This design was run with a modified .lib file in place of the original IHP SG13G2 PDK's. Gate delays, capacitances and power were changed (see the excerpt below), so these are not the results of the original IHP SG13G2. The PDK's .lef, .gds and wire RC files are unchanged.

**src/rtl/spi_pkg.sv**
```systemverilog
// rtl/spi_pkg.sv - shared constants and types for the SPI responder
package spi_pkg;

  localparam int DEFAULT_DATA_WIDTH = 8;
  localparam int SYNC_STAGES        = 2;

  // SCLK idle level
  localparam bit CPOL_IDLE_LOW  = 1'b0;
  localparam bit CPOL_IDLE_HIGH = 1'b1;

  // Which SCLK edge samples MOSI
  localparam bit CPHA_LEAD_SAMPLE  = 1'b0;
  localparam bit CPHA_TRAIL_SAMPLE = 1'b1;

  typedef enum logic {
    ST_IDLE   = 1'b0,
    ST_ACTIVE = 1'b1
  } spi_state_e;

endpackage

```
**src/rtl/spi_sync_edge.sv**
```systemverilog
// rtl/spi_sync_edge.sv - multi-flop synchronizer with rise/fall pulse outputs
module spi_sync_edge
  import spi_pkg::*;
#(
  parameter int STAGES    = SYNC_STAGES,
  parameter bit RESET_VAL = 1'b0
) (
  input  logic in_clock,
  input  logic in_reset_n,
  input  logic in_async,
  output logic out_rise,
  output logic out_fall
);

  logic [STAGES-1:0] sync_q, sync_d;
  logic              prev_q, prev_d;
  logic              level;

  assign level = sync_q[STAGES-1];

  // Shift the asynchronous pin through the chain; remember the last synced value
  always_comb begin
    sync_d = {sync_q[STAGES-2:0], in_async};
    prev_d = level;
  end

  // Synchronizer and history flops; reset to the pin's idle level
  always_ff @(posedge in_clock or negedge in_reset_n) begin
    if (!in_reset_n) begin
      sync_q <= {STAGES{RESET_VAL}};
      prev_q <= RESET_VAL;
    end else begin
      sync_q <= sync_d;
      prev_q <= prev_d;
    end
  end

  assign out_rise = level & ~prev_q;
  assign out_fall = ~level & prev_q;

endmodule

```
**src/rtl/spi_slave_responder.sv**
```systemverilog
// rtl/spi_slave_responder.sv - oversampled SPI slave with one-word TX buffer
module spi_slave_responder
  import spi_pkg::*;
#(
  parameter int DATA_WIDTH = DEFAULT_DATA_WIDTH,
  parameter bit CPOL       = CPOL_IDLE_LOW,
  parameter bit CPHA       = CPHA_LEAD_SAMPLE
) (
  input  logic                  in_clock,
  input  logic                  in_reset_n,
  input  logic                  in_sclk,
  input  logic                  in_cs_n,
  input  logic                  in_mosi,
  output logic                  out_miso,
  output logic                  out_miso_oe,
  input  logic [DATA_WIDTH-1:0] in_tx_data,
  input  logic                  in_tx_valid,
  output logic                  out_tx_ready,
  output logic [DATA_WIDTH-1:0] out_rx_data,
  output logic                  out_rx_valid,
  output logic                  out_tx_underrun,
  output logic                  out_frame_err,
  output logic                  out_busy
);

  localparam int                CNT_W    = $clog2(DATA_WIDTH);
  localparam logic [CNT_W-1:0]  LAST_BIT = CNT_W'(DATA_WIDTH - 1);

  logic sclk_rise, sclk_fall, cs_rise, cs_fall;
  logic lead_edge, trail_edge, sample_edge, shift_edge;
  logic mosi_s;
  logic do_load;
  logic [DATA_WIDTH-1:0] rx_word;

  spi_state_e            state_q, state_d;
  logic [CNT_W-1:0]      bit_cnt_q, bit_cnt_d;
  logic [DATA_WIDTH-2:0] rx_shift_q, rx_shift_d;
  logic [DATA_WIDTH-1:0] tx_shift_q, tx_shift_d;
  logic [DATA_WIDTH-1:0] tx_buf_q, tx_buf_d;
  logic                  tx_ready_q, tx_ready_d;
  logic [DATA_WIDTH-1:0] rx_data_q, rx_data_d;
  logic                  rx_valid_q, rx_valid_d;
  logic                  underrun_q, underrun_d;
  logic                  frame_err_q, frame_err_d;
  logic [SYNC_STAGES-1:0] mosi_sync_q, mosi_sync_d;

  spi_sync_edge #(.STAGES(SYNC_STAGES), .RESET_VAL(CPOL)) u_sclk_sync (
    .in_clock  (in_clock),
    .in_reset_n(in_reset_n),
    .in_async  (in_sclk),
    .out_rise  (sclk_rise),
    .out_fall  (sclk_fall)
  );

  spi_sync_edge #(.STAGES(SYNC_STAGES), .RESET_VAL(1'b1)) u_cs_sync (
    .in_clock  (in_clock),
    .in_reset_n(in_reset_n),
    .in_async  (in_cs_n),
    .out_rise  (cs_rise),
    .out_fall  (cs_fall)
  );

  assign mosi_s = mosi_sync_q[SYNC_STAGES-1];

  // Map raw SCLK edges onto leading/trailing and then onto sample/shift roles
  always_comb begin
    lead_edge   = (CPOL == CPOL_IDLE_HIGH) ? sclk_fall : sclk_rise;
    trail_edge  = (CPOL == CPOL_IDLE_HIGH) ? sclk_rise : sclk_fall;
    sample_edge = (CPHA == CPHA_LEAD_SAMPLE) ? lead_edge : trail_edge;
    shift_edge  = (CPHA == CPHA_TRAIL_SAMPLE) ? lead_edge : trail_edge;
  end

  // Next-state logic: frame FSM, bit counter, shift registers, TX buffer and pulses
  always_comb begin
    state_d     = state_q;
    bit_cnt_d   = bit_cnt_q;
    rx_shift_d  = rx_shift_q;
    tx_shift_d  = tx_shift_q;
    tx_buf_d    = tx_buf_q;
    tx_ready_d  = tx_ready_q;
    rx_data_d   = rx_data_q;
    rx_valid_d  = 1'b0;
    underrun_d  = 1'b0;
    frame_err_d = 1'b0;
    mosi_sync_d = {mosi_sync_q[SYNC_STAGES-2:0], in_mosi};
    do_load     = 1'b0;
    rx_word     = {rx_shift_q, mosi_s};

    case (state_q)
      ST_IDLE: begin
        if (cs_fall) begin
          state_d   = ST_ACTIVE;
          bit_cnt_d = '0;
          // With leading-edge sampling the first MSB must be on MISO before any SCLK edge
          if (CPHA == CPHA_LEAD_SAMPLE) begin
            do_load = 1'b1;
          end
        end
      end
      default: begin
        if (cs_rise) begin
          state_d    = ST_IDLE;
          bit_cnt_d  = '0;
          rx_shift_d = '0;
          if (bit_cnt_q != '0) begin
            frame_err_d = 1'b1;
          end
        end else begin
          if (sample_edge) begin
            rx_shift_d = rx_word[DATA_WIDTH-2:0];
            if (bit_cnt_q == LAST_BIT) begin
              bit_cnt_d  = '0;
              rx_data_d  = rx_word;
              rx_valid_d = 1'b1;
            end else begin
              bit_cnt_d = bit_cnt_q + CNT_W'(1);
            end
          end
          // A shift edge at a word boundary starts the next word instead of shifting
          if (shift_edge) begin
            if (bit_cnt_q == '0) begin
              do_load = 1'b1;
            end else begin
              tx_shift_d = tx_shift_q << 1;
            end
          end
        end
      end
    endcase

    // Load uses the buffer as it stood before this cycle's handshake
    if (do_load) begin
      if (!tx_ready_q) begin
        tx_shift_d = tx_buf_q;
        tx_ready_d = 1'b1;
      end else begin
        tx_shift_d = '0;
        underrun_d = 1'b1;
      end
    end

    if (in_tx_valid && tx_ready_q) begin
      tx_buf_d   = in_tx_data;
      tx_ready_d = 1'b0;
    end
  end

  // State registers
  always_ff @(posedge in_clock or negedge in_reset_n) begin
    if (!in_reset_n) begin
      state_q     <= ST_IDLE;
      bit_cnt_q   <= '0;
      rx_shift_q  <= '0;
      tx_shift_q  <= '0;
      tx_buf_q    <= '0;
      tx_ready_q  <= 1'b1;
      rx_data_q   <= '0;
      rx_valid_q  <= 1'b0;
      underrun_q  <= 1'b0;
      frame_err_q <= 1'b0;
      mosi_sync_q <= '0;
    end else begin
      state_q     <= state_d;
      bit_cnt_q   <= bit_cnt_d;
      rx_shift_q  <= rx_shift_d;
      tx_shift_q  <= tx_shift_d;
      tx_buf_q    <= tx_buf_d;
      tx_ready_q  <= tx_ready_d;
      rx_data_q   <= rx_data_d;
      rx_valid_q  <= rx_valid_d;
      underrun_q  <= underrun_d;
      frame_err_q <= frame_err_d;
      mosi_sync_q <= mosi_sync_d;
    end
  end

  assign out_busy        = (state_q == ST_ACTIVE);
  assign out_miso_oe     = (state_q == ST_ACTIVE);
  assign out_miso        = (state_q == ST_ACTIVE) & tx_shift_q[DATA_WIDTH-1];
  assign out_tx_ready    = tx_ready_q;
  assign out_rx_data     = rx_data_q;
  assign out_rx_valid    = rx_valid_q;
  assign out_tx_underrun = underrun_q;
  assign out_frame_err   = frame_err_q;

endmodule

```
**config.mk**
```make
export PLATFORM = ihp-sg13g2
export DESIGN_NAME = spi_slave_responder
export DESIGN_NICKNAME = d
export VERILOG_FILES = /design/src/rtl/spi_pkg.sv /design/src/rtl/spi_sync_edge.sv /design/src/rtl/spi_slave_responder.sv
export SDC_FILE = /design/constraint.sdc
export NUM_CORES = 1
export LEC_CHECK = 0
export BUFFER_PORTS_ARGS = -buffer_cell sg13g2_buf_2
export CAP_MARGIN = 20
export CORE_MARGIN = 25
export CORE_UTILIZATION = 40
export DETAILED_ROUTE_END_ITERATION = 8
export LIB_FILES = /design/modified/sg13g2_stdcell_typ_1p20V_25C.lib
export PLACE_DENSITY = 0.58
export SYNTH_ARGS = -nofsm -noshare
export SYNTH_HDL_FRONTEND = slang
export SYNTH_SLANG_ARGS = --single-unit
```
**constraint.sdc**
```tcl
create_clock -name in_clock -period 1.5 [get_ports in_clock]
set_clock_uncertainty 0.2 [all_clocks]
set_input_delay 0.3 -clock in_clock [delete_from_list [all_inputs] [get_ports in_clock]]
set_output_delay 0.3 -clock in_clock [all_outputs]
set_load 0.01 [all_outputs]
```
**ihp-sg13g2_excerpts/config.mk**
```make
# From ihp-sg13g2/config.mk (excerpt)
# The design's config.mk overrides what is set with ?=.
export DONT_USE_CELLS += \
sg13g2_lgcp_1 \
sg13g2_sighold \
sg13g2_slgcp_1 \
sg13g2_dfrbp_2
export IO_PLACER_V ?= Metal2
export IO_PLACER_H ?= Metal3
export MIN_ROUTING_LAYER    ?= Metal2
export MAX_ROUTING_LAYER    ?= Metal5
```
**ihp-sg13g2_excerpts/tech.lef**
```lef
# From ihp-sg13g2/lef/sg13g2_tech.lef (excerpt)
LAYER Metal1
  TYPE ROUTING ;
  DIRECTION HORIZONTAL ;
  PITCH 0.42 ;
  WIDTH 0.16 ;
END Metal1
LAYER Metal2
  TYPE ROUTING ;
  DIRECTION VERTICAL ;
  PITCH 0.48 ;
  WIDTH 0.20 ;
END Metal2
LAYER Metal3
  TYPE ROUTING ;
  DIRECTION HORIZONTAL ;
  PITCH 0.42 ;
  WIDTH 0.20 ;
END Metal3
LAYER Metal4
  TYPE ROUTING ;
  DIRECTION VERTICAL ;
  PITCH 0.48 ;
  WIDTH 0.20 ;
END Metal4
LAYER Metal5
  TYPE ROUTING ;
  DIRECTION HORIZONTAL ;
  PITCH 0.42 ;
  WIDTH 0.20 ;
END Metal5
# From ihp-sg13g2/lef/sg13g2_stdcell.lef (excerpt)
SITE CoreSite
  CLASS CORE ;
  SIZE 0.48 BY 3.78 ;
END CoreSite
```
**ihp-sg13g2_excerpts/setRC.tcl**
```tcl
# From ihp-sg13g2/setRC.tcl (excerpt)
# Resistance in kohm and capacitance in pF, per um of wire. Final timing uses extracted values instead.
set_layer_rc -layer Metal2 -resistance 2.53519E-03 -capacitance 1.69121E-04
set_layer_rc -layer Metal3 -resistance 1.54329E-03 -capacitance 1.82832E-04
set_layer_rc -layer Metal4 -resistance 6.31424E-04 -capacitance 1.66454E-04
set_layer_rc -layer Metal5 -resistance 6.84051E-04 -capacitance 8.57431E-05
set_wire_rc -signal -resistance 2.07259E-03 -capacitance 1.73072E-04
set_wire_rc -clock -resistance 2.48603E-03 -capacitance 1.44812E-04
```
**ihp-sg13g2_excerpts/modified/cells.lib**
```liberty
/* modified .lib: these are not the original PDK's values */
/* Excerpt of the modified library that the flow read. Cells: for some kinds of gate, the type with
   the most instances after synthesis of run 1. Some cells of the worst setup path after synthesis
   of run 1 are included. Some of that path's arcs have their delay table, with only the index
   points near the path's slews and loads. Of an arc's conditions, only those that set its delay on
   the path are kept. Further tables are examples, with their first few index points only. Other
   cells, attributes and tables are omitted. */
/* /design/modified/sg13g2_stdcell_typ_1p20V_25C.lib (modified) */
library (sg13g2_stdcell_typ_1p20V_25C) {
  delay_model : table_lookup;
  capacitive_load_unit (1,pf);
  leakage_power_unit : "1pW";
  time_unit : "1ns";
  voltage_unit : "1V";
  input_threshold_pct_fall : 50;
  input_threshold_pct_rise : 50;
  nom_voltage : 1.2;
  output_threshold_pct_fall : 50;
  output_threshold_pct_rise : 50;
  slew_lower_threshold_pct_fall : 20;
  slew_lower_threshold_pct_rise : 20;
  slew_upper_threshold_pct_fall : 80;
  slew_upper_threshold_pct_rise : 80;
  power_lut_template (POWER_7x7ds1) {
    variable_1 : input_transition_time;
    variable_2 : total_output_net_capacitance;
  }
  lu_table_template (TIMING_DELAY_7x7ds1) {
    variable_1 : input_net_transition;
    variable_2 : total_output_net_capacitance;
  }
  power_lut_template (passive_POWER_7x1ds1) {
    variable_1 : input_transition_time;
  }
  cell (sg13g2_a221oi_1) {
    area : 14.5152;
    cell_leakage_power : 167.327;
    pin (Y) {
      direction : "output";
      function : "!((A1*A2)+(B1*B2)+C1)";
      timing () {
        related_pin : "A2";
        timing_sense : negative_unate;
        timing_type : combinational;
        when : "(A1 * B1 * !B2 * !C1)";
        cell_rise (TIMING_DELAY_7x7ds1) {
          index_1 ("0.0186, 0.0966");
          index_2 ("0.001, 0.0234, 0.039");
          values ( \
            "0.145904, 0.391483, 0.560276", \
            "0.183132, 0.430258, 0.599305" \
          );
        }
      }
      internal_power () {
        related_pin : "C1";
        rise_power (POWER_7x7ds1) {
          index_1 ("0.0186, 0.0966, 0.174");
          index_2 ("0.001, 0.0234");
          values ( \
            "0.00515994, 0.00559256", \
            "0.00496155, 0.00526168", \
            "0.00514791, 0.00526853" \
          );
        }
      }
    }
    pin (A1) {
      direction : "input";
      capacitance : 0.00424217;
    }
    pin (A2) {
      direction : "input";
      capacitance : 0.00429353;
    }
    pin (B1) {
      direction : "input";
      capacitance : 0.00418208;
    }
    pin (B2) {
      direction : "input";
      capacitance : 0.00431944;
    }
    pin (C1) {
      direction : "input";
      capacitance : 0.00408394;
    }
  }
  cell (sg13g2_and2_1) {
    area : 9.072;
    cell_leakage_power : 138.986;
    pin (X) {
      direction : "output";
      function : "(A*B)";
      timing () {
        related_pin : "A";
        timing_sense : positive_unate;
        timing_type : combinational;
        cell_rise (TIMING_DELAY_7x7ds1) {
          index_1 ("0.0186, 0.0966, 0.174");
          index_2 ("0.001, 0.0234, 0.039");
          values ( \
            "0.0583418, 0.118872, 0.157331", \
            "0.0866687, 0.148056, 0.186447", \
            "0.105258, 0.167372, 0.205962" \
          );
        }
      }
    }
    pin (A) {
      direction : "input";
      capacitance : 0.00350873;
    }
    pin (B) {
      direction : "input";
      capacitance : 0.00349985;
    }
  }
  cell (sg13g2_buf_1) {
    area : 7.2576;
    cell_leakage_power : 81.6346;
    pin (X) {
      direction : "output";
      function : "A";
    }
    pin (A) {
      direction : "input";
      capacitance : 0.00219549;
    }
  }
  cell (sg13g2_buf_8) {
    area : 23.5872;
    pin (X) {
      direction : "output";
      function : "A";
      timing () {
        related_pin : "A";
        timing_sense : positive_unate;
        timing_type : combinational;
        cell_rise (TIMING_DELAY_7x7ds1) {
          index_1 ("0.0186, 0.0966");
          index_2 ("0.001, 0.1872, 0.312");
          values ( \
            "0.049166, 0.113266, 0.151869", \
            "0.0824371, 0.147572, 0.186043" \
          );
        }
      }
    }
    pin (A) {
      direction : "input";
      capacitance : 0.00830881;
    }
  }
  cell (sg13g2_dfrbpq_1) {
    area : 48.9888;
    cell_leakage_power : 469.675;
    pin (Q) {
      direction : "output";
      function : "IQ";
      timing () {
        related_pin : "CLK";
        timing_sense : non_unate;
        timing_type : rising_edge;
        cell_rise (TIMING_DELAY_7x7ds1) {
          index_1 ("0.0186, 0.0966");
          index_2 ("0.001, 0.0234");
          values ( \
            "0.154749, 0.21934", \
            "0.191944, 0.257105" \
          );
        }
      }
    }
    pin (CLK) {
      direction : "input";
      capacitance : 0.00326822;
      internal_power () {
        rise_power (passive_POWER_7x1ds1) {
          index_1 ("0.0186, 0.0966, 0.174");
          values ( \
            "0.0114887, 0.0110869, 0.0111144" \
          );
        }
      }
    }
    pin (D) {
      direction : "input";
      capacitance : 0.00167515;
    }
    pin (RESET_B) {
      direction : "input";
      capacitance : 0.00600226;
    }
    ff (IQ,IQN) {
      clear : "RESET_B'";
      clocked_on : "CLK";
      next_state : "D";
    }
  }
  cell (sg13g2_inv_1) {
    area : 5.4432;
    cell_leakage_power : 35.9118;
    pin (Y) {
      direction : "output";
      function : "!(A)";
      timing () {
        related_pin : "A";
        timing_sense : negative_unate;
        timing_type : combinational;
        cell_fall (TIMING_DELAY_7x7ds1) {
          index_1 ("0.0186, 0.0966");
          index_2 ("0.001, 0.0234");
          values ( \
            "0.013521, 0.0490608", \
            "0.0269853, 0.080138" \
          );
        }
      }
    }
    pin (A) {
      direction : "input";
      capacitance : 0.00355564;
    }
  }
  cell (sg13g2_mux2_1) {
    area : 18.144;
    cell_leakage_power : 167.511;
    pin (X) {
      direction : "output";
      function : "(!S*A0)+(S*A1)";
      timing () {
        related_pin : "A0";
        timing_sense : positive_unate;
        timing_type : combinational;
        cell_rise (TIMING_DELAY_7x7ds1) {
          index_1 ("0.0186, 0.0966, 0.174");
          index_2 ("0.001, 0.0234, 0.039");
          values ( \
            "0.0668757, 0.126655, 0.16423", \
            "0.0969375, 0.156998, 0.194655", \
            "0.117394, 0.178211, 0.215989" \
          );
        }
      }
      internal_power () {
        related_pin : "S";
        rise_power (POWER_7x7ds1) {
          index_1 ("0.0186, 0.0966, 0.174");
          index_2 ("0.001, 0.0234");
          values ( \
            "0.00635374, 0.00662016", \
            "0.0062898, 0.00654271", \
            "0.00626796, 0.00647131" \
          );
        }
      }
    }
    pin (A0) {
      direction : "input";
      capacitance : 0.00336447;
    }
    pin (A1) {
      direction : "input";
      capacitance : 0.00349038;
    }
    pin (S) {
      direction : "input";
      capacitance : 0.00611088;
    }
  }
  cell (sg13g2_nand2_1) {
    area : 7.2576;
    cell_leakage_power : 62.5591;
    pin (Y) {
      direction : "output";
      function : "!(A*B)";
      timing () {
        related_pin : "A";
        timing_sense : negative_unate;
        timing_type : combinational;
        cell_rise (TIMING_DELAY_7x7ds1) {
          index_1 ("0.0186, 0.0966");
          index_2 ("0.001, 0.0234, 0.039");
          values ( \
            "0.0236267, 0.0903347, 0.1353", \
            "0.0454538, 0.134694, 0.181263" \
          );
        }
      }
    }
    pin (A) {
      direction : "input";
      capacitance : 0.00328996;
    }
    pin (B) {
      direction : "input";
      capacitance : 0.00339506;
    }
  }
  cell (sg13g2_nor2_2) {
    area : 10.8864;
    pin (Y) {
      direction : "output";
      function : "!(A+B)";
      timing () {
        related_pin : "A";
        timing_sense : negative_unate;
        timing_type : combinational;
        cell_fall (TIMING_DELAY_7x7ds1) {
          index_1 ("0.0186, 0.0966");
          index_2 ("0.001, 0.0234, 0.039");
          values ( \
            "0.0160785, 0.0345555, 0.0465057", \
            "0.0332451, 0.0625369, 0.0773092" \
          );
        }
      }
    }
    pin (A) {
      direction : "input";
      capacitance : 0.00574529;
    }
    pin (B) {
      direction : "input";
      capacitance : 0.00554828;
    }
  }
  cell (sg13g2_nor3_1) {
    area : 9.072;
    cell_leakage_power : 95.0841;
    pin (Y) {
      direction : "output";
      function : "!(A+B+C)";
    }
    pin (A) {
      direction : "input";
      capacitance : 0.00298087;
    }
    pin (B) {
      direction : "input";
      capacitance : 0.00299204;
    }
    pin (C) {
      direction : "input";
      capacitance : 0.00286977;
    }
  }
  cell (sg13g2_o21ai_1) {
    area : 9.072;
    cell_leakage_power : 122.841;
    pin (Y) {
      direction : "output";
      function : "!((A1+A2)*B1)";
      timing () {
        related_pin : "A1";
        timing_sense : negative_unate;
        timing_type : combinational;
        cell_rise (TIMING_DELAY_7x7ds1) {
          index_1 ("0.0186, 0.0966");
          index_2 ("0.001, 0.0234");
          values ( \
            "0.0534732, 0.178902", \
            "0.0762786, 0.204826" \
          );
        }
      }
    }
    pin (A1) {
      direction : "input";
      capacitance : 0.00418072;
    }
    pin (A2) {
      direction : "input";
      capacitance : 0.00414234;
    }
    pin (B1) {
      direction : "input";
      capacitance : 0.00397994;
    }
  }
  cell (sg13g2_or2_1) {
    area : 9.072;
    cell_leakage_power : 101.108;
    pin (X) {
      direction : "output";
      function : "(A+B)";
      timing () {
        related_pin : "A";
        timing_sense : positive_unate;
        timing_type : combinational;
        cell_rise (TIMING_DELAY_7x7ds1) {
          index_1 ("0.0186, 0.0966");
          index_2 ("0.001, 0.0234, 0.039");
          values ( \
            "0.054112, 0.117447, 0.159143", \
            "0.0897892, 0.153627, 0.195373" \
          );
        }
      }
    }
    pin (A) {
      direction : "input";
      capacitance : 0.00318469;
    }
    pin (B) {
      direction : "input";
      capacitance : 0.00296328;
    }
  }
}
```
The following results are with the modified .lib, not the original.
# ---- Cells and area after synthesis of run 1, for the excerpt's cell types
# cell_type n area_um2
set synth_cells_by_type {}
lappend synth_cells_by_type {dfrbpq_1 47 2302.5}
lappend synth_cells_by_type {mux2_1 23 417.3}
lappend synth_cells_by_type {inv_1 21 114.3}
lappend synth_cells_by_type {and2_1 9 81.6}
lappend synth_cells_by_type {a221oi_1 8 116.1}
lappend synth_cells_by_type {nand2_1 8 58.1}
lappend synth_cells_by_type {nor3_1 5 45.4}
lappend synth_cells_by_type {o21ai_1 4 36.3}
lappend synth_cells_by_type {buf_1 3 21.8}
lappend synth_cells_by_type {buf_8 2 47.2}
lappend synth_cells_by_type {nor2_2 1 10.9}
lappend synth_cells_by_type {or2_1 1 9.1}
lappend synth_cells_by_type {{types not in the excerpt (13)} 30 337.2}
lappend synth_cells_by_type {total 162 3597.7}

# ---- Cell delays on the worst setup path before layout of run 1
# OpenSTA, ideal clock, no wires.
dict set report synth_launch {
  kind {register to register}
  launch_clock_arrival_ns 0.0000
}
# cell_type pins edge_in_out input_transition_ns load_pF cell_delay_ns t_out_ns
set synth_arcs {}
lappend synth_arcs {dfrbpq_1 {CLK to Q} {rise to rise} 0.0000 0.0207 0.2025 0.2025}
lappend synth_arcs {buf_8 {A to X} {rise to rise} 0.0917 0.0387 0.0935 0.2960}
lappend synth_arcs {inv_1 {A to Y} {rise to fall} 0.0313 0.0169 0.0429 0.3389}
lappend synth_arcs {nor4_2 {A to Y} {fall to rise} 0.0398 0.0067 0.1034 0.4424}
lappend synth_arcs {buf_2 {A to X} {rise to rise} 0.0816 0.0371 0.1252 0.5676}
lappend synth_arcs {nor2_2 {A to Y} {rise to fall} 0.0758 0.0254 0.0568 0.6245}
lappend synth_arcs {a221oi_1 {A2 to Y} {fall to rise} 0.0411 0.0017 0.1640 0.7884}
dict set report synth_capture {
  t_arrival_ns 0.7884
  required_ns 1.1555
  setup_slack_ns 0.3671
}

The following results are with the modified .lib, not the original.
==> results of run 1 <==
==> cell families (layout without fill, tap and decap cells) <==
group                  Yosys count  in the layout  synth area share [%]
flip-flops                      47             47                  64.0
AND/OR/NAND/NOR                 35             35                  9.23
buffers and inverters           30             80                  6.40
AO/OA/AOI/OAI                   27             27                  8.77
multiplexers                    23             23                  11.6
==> path summary, 6_finish.rpt <==
kind | startpoint | endpoint | depth (start not counted)
setup reg to reg | bit_cnt_q[0] | tx_shift_q[3] | 5
max in group asynchronous | in_reset_n | rx_shift_q[4] | 3
hold / removal | mosi_sync_q[0] | mosi_sync_q[1] | 0
setup / recovery | out_busy | out_miso | 3
hold reg to reg | mosi_sync_q[0] | mosi_sync_q[1] | 0
min in group asynchronous | in_reset_n | out_tx_ready | 1
==> stage by stage <==
step           setup slack (ps)  instance area [sq um]
6_report                    225                   4080
5_1_grt                     143                   4080
4_1_cts                     215                   4080
3_5_place_dp                249                   3860
3_3_place_gp                268                   3860
2_1_floorplan               367                   3600
==> per-layer routing <==
| layer | vias to the layer above | wire length (um) | GRT usage, % |
|---|---|---|---|
| Metal5 | - | 0 | 0 |
| Metal3 | 4 | 2630 | 6.23 |
| Metal1 | 695 | - | - |
| Metal2 | 550 | 2830 | 9.24 |
| Metal4 | 0 | 16 | 0 |
==> power by group <==
part	switching, mW	internal (mW)
registers	0.0833	2.10
clock network	0.274	0.250
logic	0.263	0.248
total	0.620	2.60
==> cells in the mapped netlist <==
cell type / n / area, sq um
sg13g2_a21o_1: 4 / 50.8
sg13g2_a21oi_1: 4 / 36.3
sg13g2_a221oi_1: 8 / 116
sg13g2_a22oi_1: 7 / 75.9
sg13g2_and2_1: 9 / 81.6
sg13g2_and3_1: 2 / 25.4
sg13g2_buf_1: 3 / 21.8
sg13g2_buf_2: 2 / 18.1
sg13g2_buf_4: 2 / 29.0
sg13g2_buf_8: 2 / 47.2
sg13g2_dfrbpq_1: 47 / 2300
sg13g2_inv_1: 21 / 114
sg13g2_mux2_1: 23 / 417
sg13g2_nand2_1: 8 / 58.1
sg13g2_nand2b_1: 1 / 9.07
sg13g2_nand2b_2: 1 / 14.5
sg13g2_nand4_1: 1 / 10.9
sg13g2_nor2_1: 2 / 14.5
sg13g2_nor2_2: 1 / 10.9
sg13g2_nor2b_1: 2 / 18.1
sg13g2_nor2b_2: 1 / 12.7
sg13g2_nor3_1: 5 / 45.4
sg13g2_nor4_2: 1 / 21.8
sg13g2_o21ai_1: 4 / 36.3
sg13g2_or2_1: 1 / 9.07
==> registers in the layout (all words and copies together) (netlist names) <==
| register | count |
|---|---|
| mosi_sync_q | 2 |
| tx_shift_q | 8 |
| rx_shift_q | 7 |
| out_rx_valid | 1 |
| tx_buf_q | 8 |
| u_sclk_sync.sync_q | 2 |
| u_sclk_sync.prev_q | 1 |
| u_cs_sync.prev_q | 1 |
| out_tx_ready | 1 |
| out_rx_data | 8 |
| bit_cnt_q | 3 |
| out_tx_underrun | 1 |
| u_cs_sync.sync_q | 2 |
| out_busy | 1 |
| out_frame_err | 1 |
==> final cells by class <==
type,instances,share of cell area (%)
flip-flops and latches,47,56.5
multi-input cells,85,26.1
repair buffers,49,11.3
clock buffers,9,3.20
inverters,21,2.80
clock inverters,1,0.133
==> results.md, run 1 <==
Pwr:
- The leakage power is 214 nW.
- The total power is 3.22 mW.
- IR analysis of the VDD net gives a maximum drop of 7.53 mV.
- The power per cell area is 789 nW/um^2.

Worst setup path:
- The required time of the critical path is 1000 ps.
- The register-to-register setup slack is around 230 ps.
- The critical-path maximum fanout is 7.
- STA classifies the critical path endpoint as an output pin.
- The worst setup path is of the flip-flop to output pin kind.
- The kind of cell with the highest combined delay on the critical path is flip-flops.
- The critical path contains buffers and inverters numbering 2 combined.
- The launching element type of the critical path is a flip-flop.
- The data arrival time of the critical path is 780 ps.
- The slowest stage of the critical path belongs to the cell sg13g2_dfrbpq_1.
- The critical path goes through buf_1 > and2_1 > buf_2.
- The longest individual stage delay on the worst path is 250 ps.

Global route:
- The number of global-route vias before repair was between 1000 and 1500.
- The largest net degree at the start of global routing is 9.
- The initial antenna violation count came to 0.
- The first global-routing pass estimated 8680 um of wire.
- The total congestion overflow after global routing is 0.
- The overall track demand over capacity in global routing is 3.79%.

Route:
- The number of detailed-route iterations in the first pass is 4.
- The mean routed wirelength per cell is 25.8 um.
- The total wire length after detailed routing is 5480 um.
- The count of nets left with antenna violations after detail routing is 0.
- The number of remaining DRC errors is 0.
- The average via count per standard cell is 5.89.
- The detailed router placed 1249 vias in this run.
- The detailed router finished its first iteration with 72 violations.

Final layout:
- The most frequent standard cell in the layout excluding fill and tap cells is sg13g2_dfrbpq_1.
- The final layout contains 227 nets.
- The area taken by flip-flops and latches is 2300 sq um.
- After filler insertion, the fill cell instance count of the layout stands at 490.
- The repair_antennas step left the layout with diodes totalling 0.
- The finished layout holds 212 standard cells, fillers aside.
- In the final layout, the share of cells above drive strength 1 is 21.7%.
- The area growth from synthesis to layout is 13.4%.
- The multi-input logic area is around 1100 sq um.
- Cells fill 47.8% of the core in the end.
- The library cells used most frequently in the layout, excluding fill and tap cells, are sg13g2_dfrbpq_1 (47), sg13g2_buf_2 (33), sg13g2_mux2_1 (23).

Synthesis:
- Synthesis produced a netlist with a net count of 176.
- The warning count from the yosys run is 1.
- The post-synthesis cell count is between 150 and 200.
- The mean instance size in the synthesized netlist is about 22 sq um.
- The synthesized cell area is 3600 sq um.
- Summing the sequential cell areas from Yosys gives 64.0% of the chip area.
- The flop and latch count out of synthesis is 47.
- The number of library cell types mapped by synthesis is 25.

Clock tree:
- The H-tree depth is 3.
- The post-CTS clock slew at the launch and capture registers of the worst setup and hold paths is approximately 40 ps.
- The root buffer selected by CTS is sg13g2_buf_4.
- The buffer levels on the longest clock path is 2.
- Counting the buffers created by CTS gives 9.
- The clock tree from TritonCTS is done.
- Clock tree synthesis found a total of 47 sinks.
- The number of resized instances in the post-cts repair step is 0.
- The total of hold buffers inserted after clock tree synthesis is 5.
- The clock latency on the worst-skew pair is about 200 ps.
- In this run the post-CTS setup repair buffer count came out at 0.

Floorplan:
- From bottom edge to top edge, the die measures 145 um.
- The number of well taps is 0.
- The die covers around 21000 sq um.
- 29 I/O pins were placed.
- In this run the core area contains 24 standard-cell rows.
- The core region is roughly 8500 sq um.
- Once the floorplan was initialized, standard cells occupied 42.2% of the core.
- From left edge to right edge, the die measures about 140 um.

Timing:
- The count of final hold-check violations is 0.
- The setup TNS is 0 ps.
- The final worst hold slack is 0.453 ps.
- The max-slew violation count is 0.
- The number of endpoints failing setup at the final stage is 0.
- The actual transition at the worst max-transition pin is 378 ps.
- The number of max-fanout violations in the final report is 0.
- Setup repair after global routing left no endpoint under its margin.
- The headroom to the max-slew limit is between 80% and 90%.
- For the finished layout, the period the worst path requires is approximately 1300 ps.
- The achievable clock frequency is roughly 780 MHz.
- The final critical path takes up 85.0% of the cycle.

Flow run:
- Max-cap violations in this run came to 0.

Place:
- The number of instances in the placed design is a little under 200.
- Once detailed placement completed, the half-perimeter wirelength came to 4340 um.
- At the end of routability-driven placement, the weighted congestion stood at 0.497.
- The count of buffers inserted at the top-level ports is 28.

Hold path:
- The path type of the worst min-delay path is flip-flop to flip-flop.

Run status:
- The run finished with clean final reports.
Power figures use the tool's default switching activity.
==> run 2, diff against run 1 <==
--- a/config.mk
+++ b/config.mk
@@ -8,10 +8,10 @@
 export BUFFER_PORTS_ARGS = -buffer_cell sg13g2_buf_2
 export CAP_MARGIN = 20
 export CORE_MARGIN = 25
-export CORE_UTILIZATION = 40
+export CORE_UTILIZATION = 56
 export DETAILED_ROUTE_END_ITERATION = 8
 export LIB_FILES = /design/modified/sg13g2_stdcell_typ_1p20V_25C.lib
-export PLACE_DENSITY = 0.58
+export PLACE_DENSITY = 0.78
 export SYNTH_ARGS = -nofsm -noshare
 export SYNTH_HDL_FRONTEND = slang
 export SYNTH_SLANG_ARGS = --single-unit
The following results are with the modified .lib, not the original.
==> run 2 against run 1 <==
Net effect: routed wire length shrank 4.9%; hold slack improved by 30 ps; sequential cell count stayed put; clock power barely moved; combinational power is 3% lower; critical path type unchanged; via count is 0.16% higher; fmax decreased by 0.32%.
==> results.md, run 2 (synthesized netlist as in run 1, its figures left out) <==
Timing:
- The number of max-fanout violations in the final report is 0 (unchanged).
- The actual transition at the worst max-transition pin was 359 ps (was 378 ps).
- The max-slew violation count is 0 (unchanged).
- The final worst hold slack is 30.6 ps (was 0.453 ps).
- Unrepaired setup endpoints after global routing: no (unchanged).
- The headroom to the max-slew limit was 85.7% (was 84.9%).
- The post-route fraction of the period consumed by the critical path was 85.3% (was 85.0%).
- The count of final hold-check violations is 0 (unchanged).
- The achievable clock frequency is 782 MHz (was 784 MHz).
- The minimum clock period is 1280 ps (about the same).
- The setup TNS is 0 ps (unchanged).
- The number of endpoints failing setup at the final stage came to 0 (unchanged).

Clock tree:
- The buffer levels on the longest clock path is 2 (unchanged).
- The TritonCTS sink count came to 47 (unchanged).
- The number of resized instances in the post-cts repair step is 0 (unchanged).
- The root buffer selected by CTS is sg13g2_buf_4 (unchanged).
- The clock buffer count from CTS is 9 (unchanged).
- The clock tree from TritonCTS was done (unchanged).
- The clock latency on the worst-skew pair came to 200 ps (about the same).
- The H-tree depth is 3 (unchanged).
- The post-CTS clock slew at the launch and capture registers of the worst setup and hold paths was 40 ps (about the same).

Place:
- The count of buffers inserted at the top-level ports came to 28 (unchanged).
- The placed wire-length estimate is 4000 um (was 4340 um).
- The placer congestion estimate is 0.489 (was 0.497).

Pwr:
- The register share of total power came to 68.2% (was 67.8%).
- The internal power summed over all cells is 2.60 mW (about the same).
- The fraction of power spent switching nets came to 19.0% (was 19.3%).
- The share of total power in the clock network is 16.3% (about the same).
- The power per cell area was 784 nW/um^2 (was 789 nW/um^2).
- The net load switching power is 0.611 mW (was 0.620 mW).
- The leakage power is 108 nW (was 214 nW).
- The maximum vdd drop is 4.09 mV (was 7.53 mV).
- The portion of total power attributed to combinational logic was 15.5% (was 15.9%).

Worst setup path:
- The launching element type of the critical path is a flip-flop (unchanged).
- The data arrival time of the critical path is 780 ps (about the same).
- The required time of the critical path came to 1000 ps (about the same).
- The kind of end point of the critical path is an output pin (unchanged).
- The type of the worst setup path is flip-flop to output pin (unchanged).
- The critical-path maximum fanout is 7 (unchanged).

Global route:
- The overall track demand over capacity in global routing was 4.49% (was 3.79%).
- The total congestion overflow after global routing is 0 (unchanged).
- The initial antenna violation count was 0 (unchanged).
- The number of global-route vias before repair was 1368 (was 1362).
- The first-pass GRT wire length is 8430 um (was 8680 um).
- The largest net degree at the start of global routing is 9 (unchanged).

Floorplan:
- The top-level I/O count is 29 (unchanged).
- The vertical extent of the die is 130 um (was 145 um).
- The die extent in x came to 130 um (was 145 um).
- The number of well taps is 0 (unchanged).
- The number of standard-cell rows in the floorplan was 20 (was 24).
- The effective utilization at floorplan is 59.7% (was 42.2%).
- The area of the core was 6020 sq um (was 8530 sq um).
- The area of the die is 16900 sq um (was 21000 sq um).

Final layout:
- The number of nets in the layout is 228 (was 227).
- The area overhead of the layout relative to synthesis came to 13.7% (was 13.4%).
- The count of antenna diodes in the layout is 0 (unchanged).
- The share of the core filled with cells in the final layout is 67.9% (was 47.8%).
- The count of filler cells inserted in the layout is 281 (was 490).
- Commonest cells after routing, fill and taps aside: sg13g2_dfrbpq_1 (47), sg13g2_buf_2 (31), sg13g2_mux2_1 (23) (was sg13g2_dfrbpq_1 (47), sg13g2_buf_2 (33), sg13g2_mux2_1 (23)).
- The share of layout cells above drive strength 1 is 20.7% (was 21.7%).
- The most frequent standard cell in the layout excluding fill and tap cells is sg13g2_dfrbpq_1 (unchanged).

Route:
- The initial detailed-routing violation count is 110 (was 72).
- The average via count per standard cell is 5.87 (was 5.89).
- The total wire length after detailed routing is 5210 um (was 5480 um).
- The mean routed wirelength per cell is 24.5 um (was 25.8 um).
- The count of nets left with antenna violations after detail routing is 0 (unchanged).
- The via count of the routed design was 1251 (was 1249).
- The number of detailed-route iterations in the first pass is 4 (unchanged).
- The number of remaining DRC errors was 0 (unchanged).

Run status:
- Outcome: complete, no violations (unchanged).

Hold path:
- The path type of the worst min-delay path was flip-flop to flip-flop (unchanged).

Flow run:
- The number of maximum-capacitance constraint violations is 0 (unchanged).
## run 2: changes by cell type in the layout (fill, tap and decap cells not counted)
cell	before	now
sg13g2_buf_1	11	13
sg13g2_buf_2	33	31
sg13g2_dlygate4sd3_1	5	6
## run 2: stage by stage
stage	power [mW]	worst slack, ps	instance area [sq um]	instances
CTS	3.24	212	4090	213
global route	3.35	148	4090	213
floorplan	2.57	367	3600	162
global placement	2.68	272	3860	197
finish	3.21	221	4090	213
detailed placement	2.70	235	3860	197
## run 2: final timing paths
kind / startpoint / endpoint / slack (ps) / cells after the start
worst max-delay path: out_busy / out_miso / 220 / 3
worst min-delay path: u_cs_sync.sync_q[1] / u_cs_sync.prev_q / 30 / 0
worst max register to register: bit_cnt_q[0] / tx_shift_q[4] / 230 / 5
worst min register to register: u_cs_sync.sync_q[1] / u_cs_sync.prev_q / 30 / 0
max in group asynchronous: in_reset_n / u_sclk_sync.prev_q / 630 / 3
min in group asynchronous: in_reset_n / mosi_sync_q[1] / 110 / 1
## run 2: area by class of cell
cell class / count / area, sq um / area share, %
sequential: 47 / 2300 / 56.3
multi-input combinational: 85 / 1070 / 26.0
timing repair buffer: 50 / 474 / 11.6
clock buffer: 9 / 131 / 3.19
inverter: 21 / 114 / 2.79
clock inverter: 1 / 5.44 / 0.133
## run 2: per-layer routing
layer / track usage (%) / up-vias / wire length, um
Metal1: - / 695 / -
Metal2: 10.7 / 548 / 2780
Metal3: 7.56 / 8 / 2380
Metal4: 0 / 0 / 44
Metal5: 0 / - / 0
## run 2: critical path: stages, from the launching register on
cell	delay (ps)
sg13g2_dfrbpq_1	230
sg13g2_buf_1	170
sg13g2_and2_1	100
sg13g2_buf_2	70
## run 2: power by group through the flow
stage / sequential [mW] / clock, mW / combinational, mW
6_report: 2.19 / 0.522 / 0.498
3_5_place_dp: 2.21 / 0 / 0.491
3_3_place_gp: 2.21 / 0 / 0.473
5_1_grt: 2.21 / 0.583 / 0.559
4_1_cts: 2.19 / 0.544 / 0.504
2_1_floorplan: 2.18 / 0 / 0.390
## run 2: repair_timing
item                      CTS  global route
setup buffers               0             0
hold endpoints to repair    6             0
hold buffers                6             0
==> run 3, diff against run 2 <==
--- a/config.mk
+++ b/config.mk
@@ -5,13 +5,15 @@
 export SDC_FILE = /design/constraint.sdc
 export NUM_CORES = 1
 export LEC_CHECK = 0
+export ABC_AREA = 1
 export BUFFER_PORTS_ARGS = -buffer_cell sg13g2_buf_2
-export CAP_MARGIN = 20
+export CAP_MARGIN = 10
 export CORE_MARGIN = 25
 export CORE_UTILIZATION = 56
+export CTS_CLUSTER_DIAMETER = 100
 export DETAILED_ROUTE_END_ITERATION = 8
 export LIB_FILES = /design/modified/sg13g2_stdcell_typ_1p20V_25C.lib
-export PLACE_DENSITY = 0.78
+export PLACE_DENSITY = 0.77
 export SYNTH_ARGS = -nofsm -noshare
 export SYNTH_HDL_FRONTEND = slang
 export SYNTH_SLANG_ARGS = --single-unit
The following results are with the modified .lib, not the original.
==> run 3 against run 2 <==
Net effect: count of clock-buffer cells in the layout did not move; hold slack got worse by 5.0 ps; sequential cell count did not move; routed wire length rose by 4.4%; synthesized area rose by 7.1%; sequential share of layout area fell by 3.7 points; power rose by 5.2%; worst setup slack improved by 120 ps; die area rose by 4.3%.
==> results.md, run 3 <==
Run status:
- Outcome: complete, no violations (unchanged).

Hold path:
- The path type of the worst min-delay path is flip-flop to flip-flop (unchanged).

Worst setup path:
- The launching element type of the critical path is a flip-flop (unchanged).
- The required time of the critical path is 1390 ps (was 1000 ps).
- The critical-path maximum fanout came to 8 (was 7).
- The kind of end point of the critical path is a flip-flop (was output pin).
- The type of the worst setup path is flip-flop to flip-flop (was flip-flop to output pin).
- The data arrival time of the critical path is 1050 ps (was 780 ps).

Global route:
- The number of global-route vias before repair is 1502 (was 1368).
- The global-route track usage on Metal4 came to 0% (unchanged).
- The initial antenna violation count is 0 (unchanged).
- The total congestion overflow after global routing is 0 (unchanged).
- The overall track demand over capacity in global routing came to 4.65% (was 4.49%).
- The Metal3 usage is 6.66% (was 7.56%).
- The largest net degree at the start of global routing is 9 (unchanged).
- The Metal2 routing resource usage after global routing is 12.7% (was 10.7%).
- The most used routing layer was Metal2 (unchanged).
- The first-pass GRT wire length is 9120 um (was 8430 um).

Route:
- The total wire length after detailed routing is 5440 um (was 5210 um).
- The via count of the routed design is 1460 (was 1251).
- The number of detailed-route iterations in the first pass is 4 (unchanged).
- The initial detailed-routing violation count is 56 (was 110).
- The count of nets left with antenna violations after detail routing is 0 (unchanged).
- The mean routed wirelength per cell was 18.6 um (was 24.5 um).
- The number of remaining DRC errors is 0 (unchanged).
- The average via count per standard cell was 4.98 (was 5.87).

Pwr:
- The total power is 3.38 mW (was 3.21 mW).
- The power per cell area is 771 nW/um^2 (was 784 nW/um^2).
- The fraction of power spent switching nets is 20.4% (was 19.0%).
- The internal power summed over all cells is 2.69 mW (was 2.60 mW).
- The leakage power is 116 nW (was 108 nW).
- The share of total power in the clock network came to 15.5% (was 16.3%).
- The maximum vdd drop was 5.96 mV (was 4.09 mV).
- The net load switching power is 0.687 mW (was 0.611 mW).
- The portion of total power attributed to combinational logic is 18.2% (was 15.5%).
- The register share of total power is 66.3% (was 68.2%).

Floorplan:
- The area of the core came to 6520 sq um (was 6020 sq um).
- The die extent in x was 133 um (was 130 um).
- The number of well taps is 0 (unchanged).
- The top-level I/O count is 29 (unchanged).
- The number of standard-cell rows in the floorplan is 21 (was 20).
- The vertical extent of the die was 133 um (was 130 um).
- The effective utilization at floorplan is 59.1% (was 59.7%).
- The area of the die came to 17700 sq um (was 16900 sq um).

Clock tree:
- The H-tree depth came to 3 (unchanged).
- The TritonCTS sink count was 47 (unchanged).
- The clock buffer count from CTS came to 9 (unchanged).
- The root buffer selected by CTS was sg13g2_buf_4 (unchanged).
- The post-CTS clock slew at the launch and capture registers of the worst setup and hold paths was 40 ps (about the same).
- The buffer levels on the longest clock path came to 2 (unchanged).
- The clock tree from TritonCTS is done (unchanged).
- The clock latency on the worst-skew pair is 200 ps (about the same).
- The post-CTS repair timing setup buffer count is 0 (unchanged).

Synthesis:
- The sequential area share after synthesis is 59.8% (was 64.0%).
- The flip-flop cell with the highest count after synthesis is sg13g2_dfrbpq_1 (unchanged).
- The top cell type by total area after synthesis is sg13g2_dfrbpq_1 (unchanged).
- The area fraction of the dominant cell type after synthesis is 59.8% (was 64.0%).
- The synthesized netlist net count is 253 (was 176).
- The flop and latch count out of synthesis is 47 (unchanged).
- The mean instance size in the synthesized netlist is 16.1 sq um (was 22.2 sq um).
- Largest cells by area after synthesis: sg13g2_dfrbpq_1 (60%), sg13g2_nor2_1 (12%), sg13g2_inv_1 (5.9%) (was sg13g2_dfrbpq_1 (64%), sg13g2_mux2_1 (12%), sg13g2_a221oi_1 (3.2%)).
- The most repeated cell in the gate-level netlist after synthesis is sg13g2_nor2_1 (was sg13g2_dfrbpq_1).
- The post-synthesis cell count is 239 (was 162).
- The complex-gate fraction of the synthesized area is 4.15% (was 8.77%).
- The XOR/XNOR share of the synthesized area is 0% (unchanged).
- Commonest cells post-synth: sg13g2_nor2_1 (65), sg13g2_dfrbpq_1 (47), sg13g2_inv_1 (42) (was sg13g2_dfrbpq_1 (47), sg13g2_mux2_1 (23), sg13g2_inv_1 (21)).
- The dominant combinational cell family by area after synthesis is simple AND/OR/NAND/NOR gates (was multiplexers).
- The warning count from the yosys run came to 1 (unchanged).
- The synthesized-area fraction occupied by and/or/nand/nor cells is 26.7% (was 9.23%).
- The synthesized cell area is 3850 sq um (was 3600 sq um).
- The number of library cell types mapped by synthesis was 20 (was 25).
- The multiplexer share of the synthesized area is 0.471% (was 11.6%).

Timing:
- The achievable clock frequency was 861 MHz (was 782 MHz).
- The number of endpoints failing setup at the final stage is 0 (unchanged).
- The actual transition at the worst max-transition pin is 226 ps (was 359 ps).
- The final worst hold slack was 25.6 ps (was 30.6 ps).
- The post-route fraction of the period consumed by the critical path was 77.4% (was 85.3%).
- The count of final hold-check violations is 0 (unchanged).
- The headroom to the max-slew limit came to 91.0% (was 85.7%).
- Unrepaired setup endpoints after global routing: no (unchanged).
- The minimum clock period is 1160 ps (was 1280 ps).
- The max-slew violation count was 0 (unchanged).
- The setup TNS is 0 ps (unchanged).
- The number of max-fanout violations in the final report is 0 (unchanged).

Place:
- The placer congestion estimate came to 0.492 (was 0.489).
- The placed wire-length estimate came to 4190 um (was 4000 um).
- The count of buffers inserted at the top-level ports is 28 (unchanged).

Final layout:
- The area overhead of the layout relative to synthesis was 13.7% (about the same).
- The most frequent standard cell in the layout excluding fill and tap cells is sg13g2_nor2_1 (was sg13g2_dfrbpq_1).
- The count of antenna diodes in the layout is 0 (unchanged).
- The share of layout cells above drive strength 1 is 20.8% (was 20.7%).
- Commonest cells after routing, fill and taps aside: sg13g2_nor2_1 (65), sg13g2_dfrbpq_1 (47), sg13g2_inv_1 (43) (was sg13g2_dfrbpq_1 (47), sg13g2_buf_2 (31), sg13g2_mux2_1 (23)).
- The number of nets in the layout is 308 (was 228).
- The count of filler cells inserted in the layout was 332 (was 281).

Flow run:
- The number of maximum-capacitance constraint violations came to 0 (unchanged).
-- run 3: layout make-up --
class	count	area [sq um]	share of cell area (%)
clock buffers	9	131	2.98
multi-input cells	140	1200	27.5
inverters	46	265	6.05
flip-flops and latches	47	2300	52.6
repair buffers	50	470	10.7
clock inverters	1	5.44	0.124
-- run 3: power by group through the flow --
stage	sequential [mW]	clock, mW	combinational, mW
2_1_floorplan	2.24	0	0.454
3_3_place_gp	2.26	0	0.596
3_5_place_dp	2.26	0	0.609
4_1_cts	2.24	0.545	0.624
5_1_grt	2.26	0.589	0.700
6_report	2.24	0.522	0.614
-- run 3: kinds of logic (layout without fill, tap and decap cells) --
| family | Yosys count | in the layout |
|---|---|---|
| DFF | 47 | 47 |
| and+or+nand+nor | 122 | 122 |
| buffers and inverters | 52 | 106 |
| AOI/OAI and AO/OA | 17 | 17 |
| muxes | 1 | 1 |
-- run 3: timing repair --
action,CTS,global route
endpoints found under the hold margin,6,0
gates resized for setup,0,0
hold buffers,6,0
-- run 3: metrics by stage --
step           std cells  utilization [%]  area [sq um]  setup WS (ps)
2_1_floorplan        239                -          3850            486
3_3_place_gp         277             63.6          4140            368
3_5_place_dp         277             63.6          4140            344
4_1_cts              293             67.2          4380            320
5_1_grt              293             67.2          4380            253
6_report             293             67.2          4380            339
-- run 3: layer usage --
metal | share of wire [%] | up-vias | wire length (um)
Metal1 | - | 863 | -
Metal2 | 58 | 578 | 3150
Metal3 | 40 | 19 | 2190
Metal4 | 1.8 | 0 | 100
Metal5 | 0 | - | 0
-- run 3: final timing paths --
path	start	to	slack (ps)	cells past startpoint
max	out_busy	out_rx_data[0]	340	10
max in group asynchronous	in_reset_n	u_cs_sync.prev_q	690	2
min reg2reg	u_sclk_sync.sync_q[1]	u_sclk_sync.prev_q	30	0
max reg2reg	out_busy	out_rx_data[0]	340	10
min in group asynchronous	in_reset_n	tx_buf_q[6]	130	1
min	u_sclk_sync.sync_q[1]	u_sclk_sync.prev_q	30	0
-- run 3: worst max-delay path, cell delays in order, from the launching register on --
cell and delay, ps:
sg13g2_dfrbpq_1 250, sg13g2_inv_4 40, sg13g2_nor3_2 70, sg13g2_inv_1 30, sg13g2_nor2_2 120, sg13g2_inv_2 40, sg13g2_nor2b_2 70, sg13g2_buf_1 130
sg13g2_nor2b_1 40, sg13g2_nor2_1 40, sg13g2_inv_1 20
